==> src/rtl/connect4_pkg.sv <==
// Shared Connect-4 types: board geometry, cell encoding, board array and drop FSM states.
// Also used by the win checker and the VGA renderer.
package connect4_pkg;

  localparam int ROWS = 6;
  localparam int COLS = 7;

  typedef enum logic [1:0] {
    EMPTY = 2'b00,
    P1    = 2'b01,
    P2    = 2'b10
  } cell_t;

  // Row 0 is the top row and column 0 is the left column.
  typedef logic [0:ROWS-1][0:COLS-1][1:0] board_t;

  typedef enum logic [2:0] {
    IDLE,
    SCAN,
    CHECK,
    EVAL,
    OVER
  } drop_state_t;

  function automatic logic [1:0] next_player(input logic [1:0] p);
    return (p == P1) ? P2 : P1;
  endfunction

endpackage

==> src/rtl/drop_controller.sv <==
// Connect-4 board owner: applies gravity to column drops, hands each move to the
// win checker and decides win, draw or turn change.
//
// state | meaning
// IDLE  | waiting for a drop request
// SCAN  | walking the column upward, one row per cycle, looking for the lowest empty cell
// CHECK | piece committed; check_en pulses to the win checker
// EVAL  | win checker result sampled; drop_ack pulses
// OVER  | game finished (win or draw); only new_game or rst leave
module drop_controller #(
  parameter int         ROWS         = 6,
  parameter int         COLS         = 7,
  parameter logic [1:0] FIRST_PLAYER = 2'b01
) (
  input  logic                                clk,
  input  logic                                rst,
  input  logic                                new_game,
  input  logic                                drop_req,
  input  logic [2:0]                          drop_col,
  input  logic                                win_flag,
  input  logic [1:0]                          winner_id,
  output logic [0:ROWS-1][0:COLS-1][1:0]      board,
  output logic                                check_en,
  output logic [1:0]                          current_player,
  output logic                                busy,
  output logic                                drop_ack,
  output logic                                drop_err,
  output logic [2:0]                          last_row,
  output logic [2:0]                          last_col,
  output logic [5:0]                          move_count,
  output logic                                game_over,
  output logic [1:0]                          winner,
  output logic                                draw_flag
);
  import connect4_pkg::*;

  localparam logic [2:0] COL_LIMIT = 3'(COLS);
  localparam logic [2:0] BOTTOM    = 3'(ROWS - 1);
  localparam logic [5:0] CELLS     = 6'(ROWS * COLS);

  drop_state_t state, state_next;
  logic [2:0]  row_idx;
  logic [2:0]  col_q;
  logic        col_valid;
  logic        cell_empty;
  logic        board_full;

  assign col_valid  = drop_col < COL_LIMIT;
  assign cell_empty = board[row_idx][col_q] == EMPTY;
  assign board_full = move_count == CELLS;

  always_ff @(posedge clk or negedge rst) begin
    if (!rst) state <= IDLE;
    else      state <= state_next;
  end

  always_comb begin
    state_next = state;
    check_en   = 1'b0;
    drop_ack   = 1'b0;
    busy       = 1'b0;
    game_over  = 1'b0;
    case (state)
      IDLE: begin
        if (drop_req && col_valid) state_next = SCAN;
      end
      SCAN: begin
        busy = 1'b1;
        if (cell_empty)          state_next = CHECK;
        else if (row_idx == '0)  state_next = IDLE;
      end
      CHECK: begin
        busy       = 1'b1;
        check_en   = 1'b1;
        state_next = EVAL;
      end
      EVAL: begin
        busy     = 1'b1;
        drop_ack = 1'b1;
        if (win_flag || board_full) state_next = OVER;
        else                        state_next = IDLE;
      end
      OVER: begin
        game_over = 1'b1;
      end
      default: state_next = IDLE;
    endcase
    if (new_game) state_next = IDLE;
  end

  always_ff @(posedge clk or negedge rst) begin
    if (!rst) begin
      board          <= '0;
      current_player <= FIRST_PLAYER;
      drop_err       <= 1'b0;
      last_row       <= '0;
      last_col       <= '0;
      move_count     <= '0;
      winner         <= '0;
      draw_flag      <= 1'b0;
      row_idx        <= '0;
      col_q          <= '0;
    end else if (new_game) begin
      board          <= '0;
      current_player <= FIRST_PLAYER;
      drop_err       <= 1'b0;
      last_row       <= '0;
      last_col       <= '0;
      move_count     <= '0;
      winner         <= '0;
      draw_flag      <= 1'b0;
      row_idx        <= '0;
      col_q          <= '0;
    end else begin
      drop_err <= 1'b0;
      case (state)
        IDLE: begin
          if (drop_req) begin
            if (col_valid) begin
              col_q   <= drop_col;
              row_idx <= BOTTOM;
            end else begin
              drop_err <= 1'b1;
            end
          end
        end
        SCAN: begin
          if (cell_empty) begin
            board[row_idx][col_q] <= current_player;
            last_row              <= row_idx;
            last_col              <= col_q;
            move_count            <= move_count + 6'd1;
          end else if (row_idx == '0) begin
            drop_err <= 1'b1;
          end else begin
            row_idx <= row_idx - 3'd1;
          end
        end
        EVAL: begin
          // A win on the final cell counts as a win, not a draw.
          if (win_flag)        winner         <= winner_id;
          else if (board_full) draw_flag      <= 1'b1;
          else                 current_player <= next_player(current_player);
        end
        default: ;
      endcase
    end
  end

endmodule

==> config.mk <==
export PLATFORM = ihp-sg13g2
export DESIGN_NAME = drop_controller
export DESIGN_NICKNAME = d
export VERILOG_FILES = /design/src/rtl/connect4_pkg.sv /design/src/rtl/drop_controller.sv
export SDC_FILE = /design/constraint.sdc
export NUM_CORES = 1
export LEC_CHECK = 0
export BUFFER_PORTS_ARGS = -buffer_cell sg13g2_buf_2
export CAP_MARGIN = 20
export CORE_MARGIN = 22
export CORE_UTILIZATION = 51
export CTS_BUF_LIST = sg13g2_buf_8
export DETAILED_ROUTE_END_ITERATION = 10
export GPL_ROUTABILITY_DRIVEN = 1
export GPL_TIMING_DRIVEN = 0
export PLACE_DENSITY_LB_ADDON = 0.15
export SETUP_SLACK_MARGIN = 0.1
export SYNTH_ARGS = -nofsm -noshare
export SYNTH_HDL_FRONTEND = slang
export SYNTH_SLANG_ARGS = --single-unit
==> constraint.sdc <==
create_clock -name clk -period 1.6 [get_ports clk]
set_input_delay 0.48 -clock clk [delete_from_list [all_inputs] [get_ports clk]]
set_output_delay 0.48 -clock clk [all_outputs]
set_load 0.01 [all_outputs]
=== Yosys cells after proc, flatten, opt, wreduce, memory -nomap -nowiden ===
Cells that the tools add are included.

* Add/subtract/negate cells: 2
* Multipliers: 0
* Divide/modulo/power cells: 0
* $lt $le $gt $ge: 5
* Equality and inequality tests: 15
* Shifts and indexed selects: 0
* Multiplexer cells: 61
* Bitwise operators: 2
* Reductions and logical operators: 24

{| class="wikitable"
|+ Operators with widths
! kind !! number
|-
| 84-bit two-way mux || 3
|-
| 84-bit bitwise mux || 1
|-
| 3-bit two-way mux || 20
|-
| 14-bit binary-select mux with 3-bit select || 1
|-
| 14-bit demux with 3-bit select || 1
|-
| 14-bit two-way mux || 3
|-
| 2-bit two-way mux || 11
|-
| 6-bit two-way mux || 3
|-
| 2-bit nonzero test || 8
|-
| 3-bit != test, second input constant || 5
|-
| 3-bit case mux with 5 select lines || 1
|-
| 1-bit two-way mux || 13
|-
| 3-bit AND reduction || 4
|-
| 4-bit greater-or-equal comparator, second input constant || 2
|-
| 4-bit by 1-bit < comparator with 1-bit output, second input constant || 2
|-
| 3-bit inverter with 4-bit output || 2
|-
| 6-bit by 1-bit adder with 6-bit output, second input constant || 1
|-
| 2-bit binary-select mux with 3-bit select || 1
|-
| 2-bit demux with 3-bit select || 1
|-
| 3-bit by 2-bit == test with 1-bit output, second input constant || 2
|-
| 6-bit == test, second input constant || 1
|-
| 3-bit zero test || 2
|-
| 2-bit != test, second input constant || 3
|-
| 3-bit case mux with 2 select lines || 1
|-
| other kinds (14) || 17
|}

* Bits in registers: 111
* Latch bits: 0
* Memory bits (writable): 0
* ROM bits: 0
* Output and inout port bits: 106
* Memories kept: 0

=== Depth between registers and ports, before layout ===
Gate-level depths: netlist of the first run.

* Depth in word-level cells: 11
* Depth in mapped cells: 13
* Gate-level depth less buffers: 8

=== Worst setup path before layout of the first run ===
OpenSTA, ideal clock, no wires.

* Path kind: register -> register
* Start: register row_idx[1]
* End: register board[66] (netlist bit)
* Data arrival time: 1,565 ps
* Path slack: -96 ps
* Stages on the path, launching flop included: 14
* Buffers on the path: 5
* Clock period less this slack: 1,696 ps
* Path through: dfrbpq_1 > buf_16 > buf_16 > mux2_1 > a221oi_1 > o21ai_1 > a221oi_1 > a21o_2 > o21ai_1 > buf_4 > or4_1 > buf_4 > buf_16 > o21ai_1

* Word-level cells in the longest chain between the ends: 10

{| class="wikitable"
|+ RTL lines
! element !! line !! RTL
|-
| from (decl) || drop_controller.sv:42 || <nowiki>logic [2:0] row_idx;</nowiki>
|-
| from (signal assigned) || drop_controller.sv:136 || <nowiki>row_idx <= row_idx - 3'd1;</nowiki>
|-
| 3-bit inverter with 4-bit output (not written as such) (*) || drop_controller.sv:49, drop_controller.sv:129 ||
|-
| 14-bit binary-select mux with 3-bit select || drop_controller.sv:49 || <nowiki>assign cell_empty = board[row_idx][col_q] == EMPTY;</nowiki>
|-
| 14-bit two-way mux (not written as such) (2 in a row) || drop_controller.sv:49 ||
|-
| 2-bit binary-select mux with 3-bit select || drop_controller.sv:49 ||
|-
| 2-bit two-way mux (not written as such) (2 in a row) || drop_controller.sv:49 ||
|-
| 2-bit zero test || drop_controller.sv:49 ||
|-
| 2-bit nonzero test (no line) || n/a ||
|-
| 2-bit AND reduction (no line) || n/a ||
|-
| to (signal, indexed assignment) || drop_controller.sv:129 || <nowiki>board[row_idx][col_q] <= current_player;</nowiki>
|-
| to (decl) || drop_controller.sv:22 || <nowiki>output logic [0:ROWS-1][0:COLS-1][1:0] board,</nowiki>
|}

Mark *: on every way between the ends. The rest lies on a longest branch, timed or not. The select of a mux whose other input is x is not followed.
A chain may end at the register's enable or synchronous reset.

=== Worst setup path in the final report of the first run ===
* Start: register row_idx[0]
* End: register board[57] (netlist bit)

Same word-level chain as after synthesis.

==> results_dict.tcl, run 1 <==
set metrics [dict create \
    grt_use_total_pct 11.6 \
    yosysWarnings 1 \
    violations "max-fanout violations, negative setup slack" \
    die-width_um 183 \
    post_dp_cell_area_sq_um 11300 \
    drv_fanout 1 \
    power_mw 6.48 \
    peakVddDrop_mv 3.87 \
    syn_area_sq_um 9820 \
    finalWorstSetupSlack_ns -0.556 \
    io_pins 116 \
    syn_nets 588 \
    slowest_delay_ns 0.19 \
    firstDrtPassIters 5 \
    dieArea_sq_um 33400 \
    finalNetCount 819 \
    crit_path_end_kind "flop" \
    post-route-period-util_pct 135 \
    hold_slack_ns 0.288 \
    rows 36 \
    numClockSinks 111 \
    htree_levels 4 \
    maxCapViolCount 0 \
    root_buffer "buf_8" \
    antenna_left 0 \
    maxSlewHeadroom_pct 77.8 \
    cts_tree "done" \
    gr-total-overflow 0 \
    drive_above_1_share_pct 28.3 \
    wl_mm 30.1 \
    path_class "reg -> reg" \
    fin_crit_ns 2.16 \
    core_sq_um 18800 \
    cpMaxStageDelayCell "dfrbpq_2" \
    diodes 0 \
    cp_max_fo 8 \
    dr_total_vias 5536 \
    crit_chain "buf_8 > buf_16 > buf_16 > buf_8 > nand2b_1 > nor2_1 > a221oi_1 > a221oi_1 > buf_1 > nor3_2 > o21ai_1 > buf_4 > buf_8 > or4_1 > buf_8 > buf_16 > buf_16 > o21ai_1" \
    status "finished, violations left" \
    fp.dieH_um 183 \
    hp-class "reg -> reg" \
    via_per_inst 6.73 \
    final.fill_count 834 \
    wl_per_cell_um 36.6 \
    rrSetupSlack_ns -0.56 \
    cp.required_ns 1.70 \
    ys_seq_elements 111 \
    fin_util_pct 70.9 \
    detail_route.iter0.violations 474 \
    taps 0 \
    tightestPinTransition_ns 0.558 \
    p_per_area_nw_per_um2 485 \
    clk_pin_slew_worst_paths_ns 0.04 \
    skew_ns 0.00913 \
    start_util_pct 52.2 \
    synth_seq_area_share_pct 55.4 \
    first_global_vias 5313 \
    synth.avg_cell_area_sq_um 17.0 \
    maxSlewViolCount 0 \
    hold_viol_final 0 \
    rsz0062_at_grt "true" \
    grt_max_degree 17 \
    leakage_nw 459 \
    clock_path_buffers 2 \
    clk_latency_ns 0.24 \
    cts_buffers 17 \
    regArea_sq_um 5440 \
    cp-start-kind "flop" \
    grt_pass1_wl_mm 42.1 \
    yosysUniqueCellTypes 31 \
    max_clock_freq_ghz 0.464 \
    route.detailed.drc 0 \
    cp.arrival_ns 2.26 \
    multi_input_area_sq_um 3800 \
    hold_buffers 0 \
    syn_to_final_growth_pct 35.9 \
    fin_area_sq_um 13300 \
    cp.buffers_inverters 10 \
    crit_family "buffers and inverters" \
    setup_viol 102 \
    io_buffers 114 \
    dp_hpwl_mm 21.1 \
    ys.flop_type "dfrbpq_1" \
    synthCells 578 \
    antenna_found_initial 0 \
    routabilityCongestion 0.541 \
]
[synth_stat cells, drive strengths merged, types with 4 or more instances]
| cell | instances | area share [%] |
|---|---|---|
| nor4 | 6 | 0.67 |
| or3 | 5 | 0.65 |
| buf | 49 | 6.4 |
| nand2b | 6 | 0.55 |
| or4 | 4 | 0.59 |
| mux2 | 13 | 2.4 |
| o21ai | 103 | 9.5 |
| a21o | 4 | 0.54 |
| nand2 | 112 | 8.3 |
| inv | 16 | 0.89 |
| a22oi | 5 | 0.55 |
| or2 | 11 | 1.0 |
| nand3 | 15 | 1.4 |
| nor2 | 44 | 3.3 |
| nor2b | 13 | 1.2 |
| and2 | 10 | 0.92 |
| a21oi | 24 | 2.3 |
| a221oi | 13 | 1.9 |
| nor3 | 8 | 0.89 |
| dfrbpq | 111 | 55 |
[timing repair]
action | CTS | global route
endpoints found under the setup margin | 102 | 102
setup buffers | 36 | 14
endpoints found under the hold margin | 0 | 0
pin swaps | 28 | 30
resized for setup | 101 | 48
[final timing paths]
check | from | end | cells after the start
max in group asynchronous | rst | board[14] | 5
hold reg to reg | draw_flag | draw_flag | 2
setup reg to reg | row_idx[0] | board[57] | 18
setup / recovery | row_idx[0] | board[57] | 18
min in group asynchronous | rst | board[80] | 2
hold / removal | draw_flag | draw_flag | 2
[through the flow]
step                      TNS [ns]  setup WS (ns)  cells
after floorplan             -0.454        -0.0464    578
after global placement      -61.23         -0.465    692
after detailed placement    -77.82          -1.10    739
after CTS                   -34.53         -0.460    807
after global routing        -50.81         -0.615    822
final                       -41.76         -0.556    822
[worst register-to-register path: stages (launching register included)]
cell,delay (ns)
dfrbpq_2,0.19
buf_8,0.08
buf_16,0.07
buf_16,0.07
buf_8,0.08
nand2b_1,0.07
nor2_1,0.07
a221oi_1,0.19
a221oi_1,0.14
buf_1,0.11
nor3_2,0.15
o21ai_1,0.10
buf_4,0.10
buf_8,0.08
or4_1,0.18
buf_8,0.10
buf_16,0.08
buf_16,0.08
o21ai_1,0.09
[cell families after synthesis]
| group | share of synthesized area [%] |
|---|---|
| AOI/OAI and AO/OA | 14.8 |
| xor gates and xnor gates | 0.296 |
| and+or+nand+nor | 19.9 |
| DFF | 55.4 |
| buffers and inverters | 7.24 |
| muxes | 2.40 |
[layout by cell type, fill, tap and decap left out, types with 2 or more instances in the layout]
cell,netlist,routed
nand3_1,15,15
nor3_1,6,3
a21oi_2,1,8
dfrbpq_2,0,2
nor2b_2,0,2
a21oi_1,23,16
a21o_1,3,3
nor3_2,2,5
nor4_2,0,2
a22oi_1,5,5
buf_16,4,24
nor4_1,6,4
o21ai_1,103,103
xnor2_1,2,2
buf_1,28,77
mux2_1,13,13
nor2_1,44,40
and2_1,10,9
or4_1,4,4
buf_2,8,127
buf_4,5,5
nand2b_1,6,6
inv_1,16,30
buf_8,4,45
dfrbpq_1,111,109
nand2_2,0,6
a221oi_1,13,13
nor2b_1,13,11
nand2_1,112,106
or2_1,11,11
nand3b_1,2,2
or3_1,5,5
nor2_2,0,4
[layer usage]
metal	routed length, um	vias to the layer above	track usage, %
Metal1	-	2532	-
Metal2	13800	2593	28.0
Metal3	13200	389	18.6
Metal4	2920	22	0.853
Metal5	166	-	0.0211
[state kept, by name, summed over array words and instances (netlist names), 3 cells and up]
signal,count
last_col,3
last_row,3
row_idx,3
move_count,6
board,84
col_q,3
state,3
[power breakdown]
part	switching [mW]	internal, mW	total [mW]
combinational	0.568	0.554	1.12
sequential	0.0251	3.82	3.84
clock	0.710	0.805	1.51
total	1.30	5.18	6.48
[layout make-up]
type / instances / share of cell area (%)
Clock buffer: 17 / 3.00
Inverter: 16 / 0.666
Timing Repair Buffer: 212 / 20.4
Sequential cell: 111 / 40.8
Multi-Input combinational cell: 402 / 28.5
Buffer: 49 / 6.05
Clock inverter: 15 / 0.612
Power figures use the tool's default switching activity.
==> inputs of run 2 (changes only) <==
--- a/config.mk
+++ b/config.mk
@@ -7,6 +7,7 @@
 export LEC_CHECK = 0
 export BUFFER_PORTS_ARGS = -buffer_cell sg13g2_buf_2
 export CAP_MARGIN = 20
+export CORE_ASPECT_RATIO = 2
 export CORE_MARGIN = 22
 export CORE_UTILIZATION = 51
 export CTS_BUF_LIST = sg13g2_buf_8
==> results_dict.tcl, run 2 (synthesis results as in run 1) <==
set metrics [dict create \
    status "finished, violations left" \
    start_util_pct 52.0 \
    setup_viol 102 \
    cts_buffers 17 \
    finalNetCount 816 \
    diodes 0 \
    hold_buffers 0 \
    numClockSinks 111 \
    hp-class "reg -> reg" \
    io_pins 116 \
    dieArea_sq_um 34100 \
    largest_reg_flops 84 \
    dp_hpwl_mm 21.9 \
    crit_chain "buf_16 > buf_16 > buf_16 > nand3b_1 > buf_2 > inv_1 > a221oi_1 > a21o_1 > a21o_2 > o21ai_1 > buf_4 > buf_8 > buf_8 > buf_8 > buf_16 > buf_16 > nand3_1 > o21ai_1" \
    io_buffers 114 \
    syn_to_final_growth_pct 35.0 \
    core_sq_um 18900 \
    first_global_vias 5275 \
    maxSlewViolCount 0 \
    post_dp_cell_area_sq_um 11300 \
    dr_total_vias 5572 \
    dp_slack_ns -1.01 \
    rsz0062_at_grt "true" \
    cp-start-kind "flop" \
    grt_max_degree 17 \
    hold_slack_ns 0.289 \
    fin_crit_ns 2.11 \
    drive_above_1_share_pct 28.3 \
    top_register "board" \
    cpMaxStageDelayCell "nand3b_1" \
    layout_common_cells "buf_2, dfrbpq_1, nand2_1" \
    p_per_area_nw_per_um2 482 \
    critPathMostFrequentCell "buf_16" \
    tightestPinTransition_ns 0.517 \
    crit_family "buffers and inverters" \
    route.detailed.drc 0 \
    via_per_inst 6.80 \
    wl_mm 29.8 \
    detail_route.iter0.violations 553 \
    finalWorstSetupSlack_ns -0.509 \
    peakVddDrop_mv 6.75 \
    path_class "reg -> reg" \
    rows 51 \
    cp.arrival_ns 2.22 \
    max_clock_freq_ghz 0.474 \
    cp_max_fo 8 \
    antenna_left 0 \
    antenna_found_initial 0 \
    maxCapViolCount 0 \
    routabilityCongestion 0.542 \
    fin_area_sq_um 13300 \
    gr-total-overflow 0 \
    slowest_delay_ns 0.24 \
    clk_pin_slew_worst_paths_ns 0.04 \
    violations "max-fanout violations, negative setup slack" \
    drv_fanout 1 \
    taps 0 \
    grt_use_total_pct 11.8 \
    cp.required_ns 1.71 \
    htree_levels 4 \
    clock_path_buffers 2 \
    skew_ns 0.00503 \
    firstDrtPassIters 5 \
    grt_pass1_wl_mm 42.1 \
    largest_registers "board: 84 flops, move_count: 6 flops" \
    die-width_um 142 \
    final_common_cell "buf_2" \
    cts_tree "done" \
    crit_path_end_kind "flop" \
    leakage_nw 458 \
    cp.buffers_inverters 11 \
    wl_per_cell_um 36.4 \
    maxSlewHeadroom_pct 79.4 \
    post-route-period-util_pct 132 \
    root_buffer "buf_8" \
    clk_latency_ns 0.24 \
    hold_viol_final 0 \
    fp.dieH_um 240 \
]
## run 2: changes by cell type in the layout (fill, tap and decap cells not counted), moves of 2 or more
cell,previous run,this run
buf_1,77,75
buf_4,5,8
buf_8,45,42
nor2_1,40,43
nor2_2,4,1
## run 2: routing by layer
layer	up-vias	track usage (%)	wire length, um
Metal5	-	0	44
Metal4	8	2.04	3130
Metal3	378	16.3	11800
Metal2	2656	30.5	14800
Metal1	2530	-	-
## run 2: final cells by class
type / count / area (sq um)
buffer: 49 / 835
clock buffer: 17 / 401
clock inverter: 15 / 81.6
fill: 874 / 5620
inverter: 16 / 94.3
multi-input combinational: 402 / 3790
sequential: 111 / 5440
timing repair buffer: 209 / 2610
## run 2: timing repair
item,CTS,global route
endpoints found under the hold margin,0,0
gates cloned,0,0
resized for setup,100,40
pin swaps,37,25
setup endpoints to repair,102,103
setup buffers,34,13
## run 2: path summary, 6_finish.rpt
check | start | to | slack, ns | cells past startpoint
hold / removal | draw_flag | draw_flag | 0.29 | 2
hold reg to reg | draw_flag | draw_flag | 0.29 | 2
max in group asynchronous | rst | board[29] | 0.40 | 4
setup reg to reg | row_idx[1] | last_row[0] | -0.51 | 18
setup / recovery | row_idx[1] | last_row[0] | -0.51 | 18
min in group asynchronous | rst | winner[1] | 0.64 | 2
## run 2: report_power, final
part | internal (mW) | total (mW) | switching (mW)
Sequential | 3.82 | 3.84 | 0.0237
Combinational | 0.490 | 1.03 | 0.542
Clock | 0.805 | 1.51 | 0.706
Total | 5.11 | 6.38 | 1.27
## run 2: tightest hold or removal path: cells and delay by family (launching register included)
family / cells / cell delay [ns]
simple gates: 1 / 0.03
compound gates: 1 / 0.05
flops: 1 / 0.18
## run 2: through the flow
step / utilization (%) / power (mW) / TNS (ns) / cells
5_1_grt: 70.2 / 6.54 / -53.02 / 819
4_1_cts: 67.7 / 6.24 / -35.03 / 806
3_3_place_gp: 57.8 / 4.54 / -66.68 / 692
6_report: 70.2 / 6.38 / -44.34 / 819
3_5_place_dp: 59.7 / 4.59 / -75.94 / 740
2_1_floorplan: - / 4.32 / -0.454 / 578
==> inputs of run 3 (changes only) <==
==> constraint.sdc (replaced) <==
create_clock -name clk -period 1.8 [get_ports clk]
set_input_delay 0.54 -clock clk [delete_from_list [all_inputs] [get_ports clk]]
set_output_delay 0.54 -clock clk [all_outputs]
set_load 0.01 [all_outputs]
==> results_dict.tcl, run 3 (synthesis results as in run 1) <==
set metrics [dict create \
    dp_slack_ns -0.974 \
    grt_use_total_pct 11.8 \
    clk_latency_ns 0.23 \
    top_register "board" \
    grt_pass1_wl_mm 42.1 \
    skew_ns 0.00689 \
    syn_to_final_growth_pct 34.6 \
    hold_buffers 0 \
    hold_viol_final 0 \
    dp_hpwl_mm 22.3 \
    crit_path_end_kind "flop" \
    hold_end "draw_flag" \
    maxSlewViolCount 0 \
    antenna_left 0 \
    gr-total-overflow 0 \
    clk_pin_slew_worst_paths_ns 0.03 \
    drv_fanout 1 \
    setup_viol 102 \
    numClockSinks 111 \
    cp.required_ns 1.89 \
    firstDrtPassIters 7 \
    final_common_cell "buf_2" \
    dieArea_sq_um 34100 \
    cts_tree "done" \
    cp_max_fo 8 \
    taps 0 \
    status "finished, violations left" \
    max_clock_freq_ghz 0.470 \
    leakage_nw 464 \
    dr_total_vias 5589 \
    r2r-start "row_idx[1]" \
    finalWorstSetupSlack_ns -0.326 \
    rsz0062_at_grt "true" \
    path_class "reg -> reg" \
    rows 51 \
    peakVddDrop_mv 7.24 \
    cp-start-kind "flop" \
    diodes 0 \
    detail_route.iter0.violations 511 \
    maxSlewHeadroom_pct 80.5 \
    drive_above_1_share_pct 27.7 \
    wl_mm 30.0 \
    fp.dieH_um 240 \
    r2r_cells 17 \
    die-width_um 142 \
    route.detailed.drc 0 \
    power_mw 5.66 \
    violations "max-fanout violations, negative setup slack" \
    cp.arrival_ns 2.22 \
    clock_path_buffers 2 \
    rr_endpoint "board[69]" \
    largest_reg_flops 84 \
    routabilityCongestion 0.554 \
    post-route-period-util_pct 118 \
    core_sq_um 18900 \
    fin_crit_ns 2.13 \
    maxCapViolCount 0 \
    io_buffers 114 \
    min-delay-start "draw_flag" \
    largest_registers "board: 84 flops, move_count: 6 flops" \
    cts_buffers 17 \
    htree_levels 4 \
    io_pins 116 \
    wl_per_cell_um 37.1 \
    tns_ns -24.86 \
    hp-class "reg -> reg" \
    grt_max_degree 17 \
    layout_common_cells "buf_2, dfrbpq_1, nand2_1" \
    finalNetCount 821 \
    antenna_found_initial 0 \
    root_buffer "buf_8" \
    via_per_inst 6.90 \
    first_global_vias 5257 \
    worstHoldPathCells 2 \
    tightestPinTransition_ns 0.488 \
    rrSetupSlack_ns -0.33 \
    start_util_pct 52.0 \
    p_per_area_nw_per_um2 429 \
]
[run 3: changes by cell type in the layout (fill, tap and decap cells not counted), moves of 3 or more]
cell,delta
buf_1,+6
inv_1,-13
nand2_1,+3
nand2_2,-3
nor2b_1,+3
nor2b_2,-3
[run 3: worst max-delay path by stage]
stage	depth (start not counted)	slack (ns)	end	from
floorplan	13	0.10	board[66]	row_idx[1]
global placement	1	-0.32	board[81]	rst
detailed placement	17	-0.97	board[66]	row_idx[2]
CTS	17	-0.26	board[69]	row_idx[2]
global route	17	-0.46	board[69]	row_idx[1]
finish	17	-0.33	board[69]	row_idx[1]
[run 3: per-stage QoR]
stage | instances | hold WS (ns) | area [sq um] | utilization (%)
3_3_place_gp | 692 | 0.274 | 10900 | 57.5
4_1_cts | 788 | 0.285 | 12600 | 66.5
2_1_floorplan | 578 | 0.287 | 9820 | -
5_1_grt | 810 | 0.306 | 13200 | 70.0
3_5_place_dp | 740 | 0.275 | 11200 | 59.4
6_report | 810 | 0.285 | 13200 | 70.0
[run 3: metal layers]
metal	GRT usage (%)	up-vias	wire length, um
Metal5	0	-	64
Metal4	2.30	9	3520
Metal3	16.2	404	11700
Metal2	30.5	2659	14800
Metal1	-	2517	-
[run 3: cell type report]
class / instances / area, sq um
buffer: 49 / 838
clock buffer: 17 / 401
clock inverter: 1 / 5.44
fill: 863 / 5660
inverter: 16 / 88.9
multi-input combinational: 402 / 3760
sequential: 111 / 5440
timing repair buffer: 214 / 2680
[run 3: worst max-delay path, stage by stage (launching register included)]
cell	delay [ns]
dfrbpq_2	0.20
buf_16	0.08
buf_1	0.08
buf_2	0.09
nand3b_1	0.11
nor2_1	0.08
nor4_2	0.16
a221oi_1	0.11
buf_2	0.11
nor3_2	0.14
o21ai_1	0.11
buf_4	0.10
buf_8	0.07
or4_1	0.20
buf_8	0.10
buf_16	0.07
buf_16	0.07
o21ai_1	0.09
[run 3: where the power goes]
part / internal, mW / total, mW / switching (mW)
Sequential: 3.39 / 3.41 / 0.0202
Combinational: 0.474 / 0.970 / 0.496
Clock: 0.691 / 1.28 / 0.590
[run 3: timing repair]
action / CTS / global route
resized for setup: 98 / 51
setup endpoints to repair: 102 / 102
pin swaps: 32 / 39
setup buffers: 30 / 22
endpoints found under the hold margin: 0 / 0
